$ cat config.mk
export PLATFORM = ihp-sg13g2
export DESIGN_NAME = mem_access
export DESIGN_NICKNAME = d
export VERILOG_FILES = /design/src/rtl/mem_access.sv
export SDC_FILE = /design/constraint.sdc
export NUM_CORES = 1
export LEC_CHECK = 0
export BUFFER_PORTS_ARGS = -buffer_cell sg13g2_buf_2
export CAP_MARGIN = 20
export CORE_MARGIN = 24
export CORE_UTILIZATION = 40
export CTS_BUF_LIST = sg13g2_buf_8
export CTS_CLUSTER_SIZE = 6
export DETAILED_ROUTE_END_ITERATION = 7
export GPL_TIMING_DRIVEN = 0
export PLACE_DENSITY_LB_ADDON = 0.2
export SYNTH_ARGS = -nofsm -noshare
export SYNTH_HDL_FRONTEND = slang
export SYNTH_SLANG_ARGS = --single-unit
$ cat constraint.sdc
create_clock -name clk -period 1.22 [get_ports clk]
set_input_delay 0.122 -clock clk [delete_from_list [all_inputs] [get_ports clk]]
set_output_delay 0.122 -clock clk [all_outputs]
set_load 0.01 [all_outputs]
$ cat src/rtl/mem_access.sv
// Byte/halfword/word load-store engine in front of a single-port word memory (big-endian lanes).
// Latency: loads and SW finish 3 cycles after acceptance, SB/SH 5 (read-modify-write), rejects 1.
// Backpressure: busy is high while a request is in flight; start is ignored until busy drops.
module mem_access #(
  parameter int DEPTH = 10000
) (
  input  logic        clk,
  input  logic        reset,
  input  logic        start,
  input  logic [2:0]  op,
  input  logic [31:0] addr,
  input  logic [31:0] wdata,
  output logic        busy,
  output logic        done,
  output logic        err,
  output logic [31:0] rdata,
  output logic [31:0] mem_addr,
  output logic [31:0] mem_din,
  output logic        mem_read,
  output logic        mem_write,
  input  logic [31:0] mem_dout
);

  localparam logic [2:0] OP_LB = 3'd0, OP_LH = 3'd1, OP_LW = 3'd2, OP_LBU = 3'd3,
                         OP_LHU = 3'd4, OP_SB = 3'd5, OP_SH = 3'd6, OP_SW = 3'd7;
  localparam logic [31:0] DEPTH_W = 32'(DEPTH);

  typedef enum logic [2:0] {IDLE, RD, CAP, WR, WREL, DONE} state_t;

  state_t      state, state_nxt;
  logic [2:0]  op_q;
  logic [1:0]  off_q;
  logic [31:0] wdata_q;
  logic [31:0] cap_q;
  logic        err_q;

  logic        is_half, is_word, misalign, out_of_range, bad;
  logic        op_q_load;
  logic [31:0] merged, ld_val;

  // Request decode: alignment and range are judged on the live inputs at acceptance.
  always_comb begin
    is_half      = (op == OP_LH) || (op == OP_LHU) || (op == OP_SH);
    is_word      = (op == OP_LW) || (op == OP_SW);
    misalign     = (is_half && addr[0]) || (is_word && (addr[1:0] != 2'b00));
    out_of_range = ({2'b00, addr[31:2]} >= DEPTH_W);
    bad          = misalign || out_of_range;
    op_q_load    = (op_q <= OP_LHU);
  end

  // Sub-word store merge: replace only the addressed big-endian lane of the fetched word.
  always_comb begin
    merged = mem_dout;
    if (op_q == OP_SB) begin
      case (off_q)
        2'd0:    merged = {wdata_q[7:0], mem_dout[23:0]};
        2'd1:    merged = {mem_dout[31:24], wdata_q[7:0], mem_dout[15:0]};
        2'd2:    merged = {mem_dout[31:16], wdata_q[7:0], mem_dout[7:0]};
        default: merged = {mem_dout[31:8], wdata_q[7:0]};
      endcase
    end else if (op_q == OP_SH) begin
      merged = off_q[1] ? {mem_dout[31:16], wdata_q[15:0]} : {wdata_q[15:0], mem_dout[15:0]};
    end
  end

  // Load extraction from the captured word with sign or zero extension.
  always_comb begin
    logic [7:0]  b;
    logic [15:0] h;
    case (off_q)
      2'd0:    b = cap_q[31:24];
      2'd1:    b = cap_q[23:16];
      2'd2:    b = cap_q[15:8];
      default: b = cap_q[7:0];
    endcase
    h = off_q[1] ? cap_q[15:0] : cap_q[31:16];
    case (op_q)
      OP_LB:   ld_val = {{24{b[7]}}, b};
      OP_LH:   ld_val = {{16{h[15]}}, h};
      OP_LBU:  ld_val = {24'h0, b};
      OP_LHU:  ld_val = {16'h0, h};
      default: ld_val = cap_q;
    endcase
  end

  // State register; reset wins over any pending start.
  always_ff @(posedge clk) begin
    if (reset) state <= IDLE;
    else       state <= state_nxt;
  end

  // Next-state and strobes; strobes decode straight from state so reset drops them at once.
  always_comb begin
    state_nxt = state;
    busy      = (state != IDLE);
    done      = (state == DONE);
    err       = (state == DONE) && err_q;
    mem_read  = (state == RD);
    mem_write = (state == WR);
    case (state)
      IDLE: begin
        if (start) begin
          if (bad)              state_nxt = DONE;
          else if (op == OP_SW) state_nxt = WR;
          else                  state_nxt = RD;
        end
      end
      RD:      state_nxt = CAP;
      CAP:     state_nxt = op_q_load ? DONE : WR;
      WR:      state_nxt = WREL;
      WREL:    state_nxt = DONE;
      default: state_nxt = IDLE;
    endcase
  end

  // Datapath: latch the request, capture read data as the read strobe ends, publish loads on entry to DONE.
  always_ff @(posedge clk) begin
    if (reset) begin
      op_q     <= OP_LB;
      off_q    <= 2'b00;
      wdata_q  <= 32'h0;
      cap_q    <= 32'h0;
      err_q    <= 1'b0;
      rdata    <= 32'h0;
      mem_addr <= 32'h0;
      mem_din  <= 32'h0;
    end else begin
      if (state == IDLE && start) begin
        op_q     <= op;
        off_q    <= addr[1:0];
        wdata_q  <= wdata;
        err_q    <= bad;
        mem_addr <= {2'b00, addr[31:2]};
        if (!bad && op == OP_SW) mem_din <= wdata;
      end
      if (state == RD) begin
        cap_q <= mem_dout;
        // Merged word is ready one cycle ahead of the write strobe and held through WREL.
        if (op_q == OP_SB || op_q == OP_SH) mem_din <= merged;
      end
      if (state == CAP && op_q_load) rdata <= ld_val;
    end
  end

endmodule

==> flow_summary.yaml, run 1 <==
power_and_ir_drop:
  p_leak_nw: 1034
  pwr-share-clk: 0.334
  ir_worst_vdd_mv: 6.768
  power_mw: 13.81
  p_sw_frac: 0.2003
  seqPwrFrac: 0.525
  p_comb_frac: 0.141
  p_int_mw: 11.04
  powerDensity_nw_per_um2: 617.1
  p_switching_mw: 2.765
synth:
  syn_area_um2: 14710
  ys_types: 37
  syn_inst: 931
  syn_area_per_cell_um2: 15.80
  synth.mux.area_fraction: 0.04329
  yosys.area_share.xor_xnor: 0.001973
  synthFlopType: "dfrbpq_1"
  ys_ff_latch: 151
  yosysWarnings: 1
  synth_top_area_share: 0.5029
  synth-compound-area-share: 0.1360
  synth_seq_area_share: 0.5029
  synth_area_leader_cell: "dfrbpq_1"
  synth_comb_area_leader: "simple AND/OR/NAND/NOR gates"
  synth_area_leaders: "dfrbpq_1, nand2_1, a21oi_1"
  synth-simple-area-share: 0.2394
setup_path:
  cp.required_ns: 1.40
  cp-start-kind: "flip-flop"
  cpMostUsedCell: "buf_8"
  rr_endpoint: "mem_din[7]"
  slowest_delay_ns: 0.19
  cp_max_fo: 8
  rrSetupSlack_ns: -0.28
  path_cells: "buf_8 > nand2b_1 > buf_8 > nand2_2 > and3_1 > buf_8 > buf_16 > a21oi_2 > buf_8 > buf_1 > buf_8 > buf_8 > buf_8 > nand2_1 > a21oi_2"
  r2r-start: "op_q[0]"
  setup.worst_path.class: "reg2reg"
  crit_path_top_delay_cell: "dfrbpq_2"
  reg2reg_depth: 15
  end_kind: "flip-flop"
  arrival_ns: 1.68
finish:
  antennaDiodeCount: 0
  areaGrowthSynthToFinish_pct: 52.07
  nets: 1608
  drive_gt1_frac: 0.2902
  mostFrequentLayoutCells: "buf_2, nand2_1, tiehi, dfrbpq_1, a21oi_1"
  layout_commonest_cell: "buf_2"
die:
  coreArea_um2: 36200
  io_pins: 203
  die_w_um: 239.8
  die_y_um: 239.8
  die_area_um2: 57490
  initial_core_util: 0.4064
  rows: 50
  nWellTaps: 0
sta:
  worst_slack_ns: -0.2838
  worst_pin_slew_ns: 0.3679
  drv_fanout: 1
  skew_ns: 0.008043
  rsz0062_at_grt: "true"
  maxSlewViolCount: 0
  fmax_mhz: 665.0
  finalHoldViolations: 0
  finalCritPeriodShare: 1.233
  post-route-min-period_ns: 1.504
  maxSlewHeadroom: 0.8533
  holdWs_ns: 0.01993
  setup-violations-final: 102
grt:
  grt_overflow: 0
  grt_pass1_vias: 8668
  grt_pass1_wl_um: 63820
  grt_max_degree: 17
  track_usage: 0.09903
  antenna_found_initial: 0
cts:
  clk_latency_ns: 0.31
  cts-htree-levels: 5
  clk_pin_slew_ns: 0.03
  cts_max_path_buffers: 3
  cts-root-buf: "buf_8"
  clock_sinks: 151
  cts_tree: "done"
  numCtsBuffers: 49
placed_design:
  pre_cts_slack_ns: -1.040
  gp_congestion: 0.5508
  dpl.hpwl_um: 34360
  io_buffers: 199
worst_hold_path:
  min_to: "cap_q[18]"
  hp-class: "in2reg"
  worstHoldStart: "mem_dout[18]"
  holdPathStages: 3
routing:
  dr.first_iter.drc_count: 627
  first_pass_iters: 4
  drt-total-wl_um: 44540
  wl_metal3_um: 19650
  ant_nets: 0
  detail_route.wl_per_cell_um: 29.44
  viasPerCell: 5.661
  vias: 8565
  drc: 0
  metal4RoutedLength_um: 3084
  wl_metal2_um: 21790
flow_run:
  drv_cap: 0
status:
  status: "complete, but fails checks"
  violations: "fanout limit, setup timing"
## metrics by stage
stage                     std cells  utilization  instance area [um2]  setup TNS [ns]
after detailed placement       1342       0.4993                18070          -54.53
after CTS                      1488       0.5989                21680          -11.09
after floorplan                1082            -                15830         -0.4347
after global routing           1513       0.6180                22370          -18.94
final                          1513       0.6180                22370          -10.70
after global placement         1281       0.4871                17630          -10.90
## cell usage after synthesis, types with 14 or more instances
| cell | count |
|---|---|
| inv_1 | 38 |
| a21oi_1 | 123 |
| nor4_1 | 19 |
| buf_4 | 14 |
| nor2b_1 | 24 |
| nand2_1 | 212 |
| o21ai_1 | 14 |
| mux2_1 | 33 |
| nor2_1 | 48 |
| a22oi_1 | 22 |
| buf_1 | 49 |
| nor3_1 | 47 |
| and2_1 | 18 |
| dfrbpq_1 | 151 |
| nand2b_1 | 28 |
| a221oi_1 | 32 |
## power groups by stage
stage / Combinational [mW] / Clock, mW / Sequential (mW)
3_3_place_gp: 1.30 / 0 / 7.28
2_1_floorplan: 0.782 / 0 / 7.26
3_5_place_dp: 1.39 / 0 / 7.29
4_1_cts: 1.76 / 4.63 / 7.24
5_1_grt: 2.11 / 4.88 / 7.27
6_report: 1.95 / 4.61 / 7.25
## kinds of logic after synthesis
family / after synthesis
compound gates: 195
xor+xnor: 2
buf+inv: 122
flops: 151
mux: 34
other cells: 2
simple gates: 425
## sequential cells by signal, indices dropped and copies added (netlist names)
signal / flops
cap_q: 32
mem_din: 32
rdata: 32
mem_addr: 30
wdata_q: 16
op_q: 3
state: 3
off_q: 2
err_q: 1
## critical path, delay by kind of cell (launching register included)
kind | cells | cell delay, ns
AO/OA/AOI/OAI | 2 | 0.15
flip-flops | 1 | 0.19
buffers and inverters | 9 | 0.74
AND/OR/NAND/NOR | 4 | 0.30
## layout make-up
type | count | area, um2
inverters | 39 | 225.0
clock inverters | 9 | 48.99
repair buffers | 379 | 4688
flip-flops and latches | 151 | 7405
tie cells | 153 | 1110
fillers | 1890 | 13830
multi-input cells | 656 | 6563
plain buffers | 77 | 1176
clock buffers | 49 | 1156
## layer usage
layer	part of all wire	vias to the layer above	global-route usage
Metal1	-	4306	-
Metal2	0.49	3912	0.2371
Metal3	0.44	344	0.1595
Metal4	0.069	3	0.008193
Metal5	0.00031	-	0
## timing repair
| action | CTS | global route |
|---|---|---|
| endpoints found under the setup margin | 141 | 135 |
| gates resized for setup | 169 | 83 |
| setup buffers | 33 | 24 |
| pin swaps | 67 | 26 |
| hold buffers | 60 | 4 |
| endpoints found under the hold margin | 60 | 4 |
## how the worst max path moves through the flow
stage	cells after the start	startpoint	slack (ns)	to
final	15	op_q[0]	-0.28	mem_din[7]
after global placement	11	state[0]	-0.27	mem_din[30]
after global routing	11	op_q[0]	-0.36	mem_din[25]
after detailed placement	16	state[0]	-1.04	mem_din[28]
after CTS	15	state[0]	-0.33	mem_din[15]
after floorplan	12	state[0]	-0.03	mem_din[12]
(Power assumes the default switching activity.)
==> inputs of run 2 (changes only) <==
--- a/config.mk
+++ b/config.mk
@@ -10,7 +10,6 @@
 export CORE_MARGIN = 24
 export CORE_UTILIZATION = 40
 export CTS_BUF_LIST = sg13g2_buf_8
-export CTS_CLUSTER_SIZE = 6
 export DETAILED_ROUTE_END_ITERATION = 7
 export GPL_TIMING_DRIVEN = 0
 export PLACE_DENSITY_LB_ADDON = 0.2
==> constraint.sdc (replaced) <==
create_clock -name clk -period 1.2 [get_ports clk]
set_input_delay 0.12 -clock clk [delete_from_list [all_inputs] [get_ports clk]]
set_output_delay 0.12 -clock clk [all_outputs]
set_load 0.01 [all_outputs]
==> run 2 against run 1 <==
The run still ends with fanout limit, setup timing unresolved. Sequential share of layout area decreased by 0.35 points. Total power grew 2.2%. Setup slack worse by 0.016 ns. Sequential power rose by 2%. Highest routed layer unchanged. Largest power group unchanged. Critical path depth is the same. First-iteration DRC count decreased by 12%. Critical path type unchanged. Clock-buffer cell count did not move.
==> flow_summary.yaml, run 2 (same netlist as run 1, synthesis figures left out) <==
routing:
  wl_metal3_um: 19660
  first_pass_iters: 5
  dr.first_iter.drc_count: 552
  detail_route.wl_per_cell_um: 29.29
  vias: 8569
  viasPerCell: 5.638
  ant_nets: 0
  routed.top_layer: "Metal5"
  drt-total-wl_um: 44530
  drc: 0
  metal4RoutedLength_um: 2731
  wl_metal2_um: 22130
cts:
  cts_max_path_buffers: 3
  numCtsBuffers: 49
  cts_tree: "done"
  clock_sinks: 151
  clk_pin_slew_ns: 0.03
  cts-htree-levels: 5
  cts-root-buf: "buf_8"
  clk_latency_ns: 0.31
die:
  io_pins: 203
  die_w_um: 239.8
  die_y_um: 239.8
  coreArea_um2: 36200
  initial_core_util: 0.4064
  rows: 50
  nWellTaps: 0
  die_area_um2: 57490
sta:
  drv_fanout: 1
  finalHoldViolations: 0
  skew_ns: 0.008420
  setup-violations-final: 100
  rsz0062_at_grt: "true"
  maxSlewViolCount: 0
  fmax_mhz: 666.5
  worst_slack_ns: -0.3003
  finalCritPeriodShare: 1.250
  post-route-min-period_ns: 1.500
  maxSlewHeadroom: 0.8596
  worst_pin_slew_ns: 0.3520
  final.setup.tns_ns: -12.76
setup_path:
  path_cells: "buf_8 > nand2b_1 > buf_8 > nand2_2 > and3_1 > buf_8 > buf_16 > a21oi_2 > buf_8 > buf_1 > buf_8 > buf_8 > buf_8 > nand2_1 > a21oi_2"
  setup.worst_path.class: "reg2reg"
  r2r-start: "op_q[0]"
  slowest_delay_ns: 0.19
  cp-start-kind: "flip-flop"
  rrSetupSlack_ns: -0.30
  cpLargestDelayFamily: "buffers and inverters"
  end_kind: "flip-flop"
  cpMostUsedCell: "buf_8"
  cp_max_fo: 8
  rr_endpoint: "mem_din[7]"
  crit_path_top_delay_cell: "dfrbpq_2"
  worst-path-buf-inv: 9
  reg2reg_depth: 15
  arrival_ns: 1.68
  cp.required_ns: 1.38
placed_design:
  gp_congestion: 0.5508
  dpl_cell_area_um2: 18070
  io_buffers: 199
  dpl.hpwl_um: 34360
power_and_ir_drop:
  ir_worst_vdd_mv: 7.030
  p_leak_nw: 1029
  power_mw: 14.11
  powerDensity_nw_per_um2: 624.1
worst_hold_path:
  hp-class: "in2reg"
  holdPathStages: 3
  min_to: "cap_q[18]"
  worstHoldStart: "mem_dout[18]"
finish:
  fillerInstances: 1859
  finalInstanceArea_um2: 22610
  antennaDiodeCount: 0
  areaGrowthSynthToFinish_pct: 53.68
  mostFrequentLayoutCells: "buf_2, nand2_1, tiehi, dfrbpq_1, a21oi_1"
  drive_gt1_frac: 0.2928
  nets: 1615
  layout_commonest_cell: "buf_2"
  top_regs: "cap_q (32), mem_din (32), rdata (32)"
status:
  status: "complete, but fails checks"
  violations: "fanout limit, setup timing"
grt:
  grt_pass1_vias: 8726
  grt_overflow: 0
  grt_pass1_wl_um: 64220
  track_usage: 0.09955
  grt_max_degree: 17
  antenna_found_initial: 0
flow_run:
  drv_cap: 0
## run 2: cell count changes in the layout (fill, tap and decap cells not counted), sizes merged
| cell | previous run | this run |
|---|---|---|
| dlygate4sd3 | 64 | 68 |
| buf | 441 | 444 |
## run 2: through the flow
stage	utilization	cells	hold slack, ns	worst slack [ns]
floorplan	-	1082	0.2258	-0.05453
global placement	0.4871	1281	0.2849	-0.2949
detailed placement	0.4993	1342	0.2878	-1.060
CTS	0.6071	1497	0.002374	-0.3491
global route	0.6246	1520	0.004760	-0.3728
finish	0.6246	1520	0.01557	-0.3003
## run 2: worst max-delay path by stage
stage / slack [ns] / cells after the start / startpoint / to
6_report: -0.30 / 15 / op_q[0] / mem_din[7]
5_1_grt: -0.37 / 11 / op_q[0] / mem_din[25]
4_1_cts: -0.35 / 15 / state[0] / mem_din[15]
3_5_place_dp: -1.06 / 16 / state[0] / mem_din[28]
3_3_place_gp: -0.29 / 11 / state[0] / mem_din[30]
2_1_floorplan: -0.05 / 12 / state[0] / mem_din[12]
## run 2: timing repair
item	in CTS	in global routing
hold buffers	66	2
setup buffers	36	24
gates resized for setup	186	79
setup endpoints to repair	143	138
pin swaps	66	27
hold endpoints to repair	66	2
## run 2: cell type report
type	count	area (um2)	share of cell area
clock inverter	9	48.99	0.002167
inverter	39	225.0	0.009952
clock buffer	49	1156	0.05112
sequential	151	7405	0.3275
buffer	77	1190	0.05265
timing repair buffer	386	4884	0.2161
multi-input combinational	656	6588	0.2914
tie	153	1110	0.04912
## run 2: power breakdown
part / internal [mW] / switching (mW) / total, mW
Combinational: 1.06 / 1.00 / 2.06
Sequential: 7.22 / 0.153 / 7.37
Clock: 3.01 / 1.67 / 4.68
## run 2: worst register-to-register path, stage delays in order, from the launching register on
cell and delay [ns]:
dfrbpq_2 0.19, buf_8 0.08, nand2b_1 0.09, buf_8 0.09, nand2_2 0.05, and3_1 0.10
buf_8 0.09, buf_16 0.07, a21oi_2 0.07, buf_8 0.10, buf_1 0.09, buf_8 0.08
buf_8 0.07, buf_8 0.07, nand2_1 0.07, a21oi_2 0.07
## run 2: per-layer routing
metal,vias up,track usage
Metal1,4310,-
Metal2,3917,0.2382
Metal3,340,0.1598
Metal4,2,0.009095
Metal5,-,0
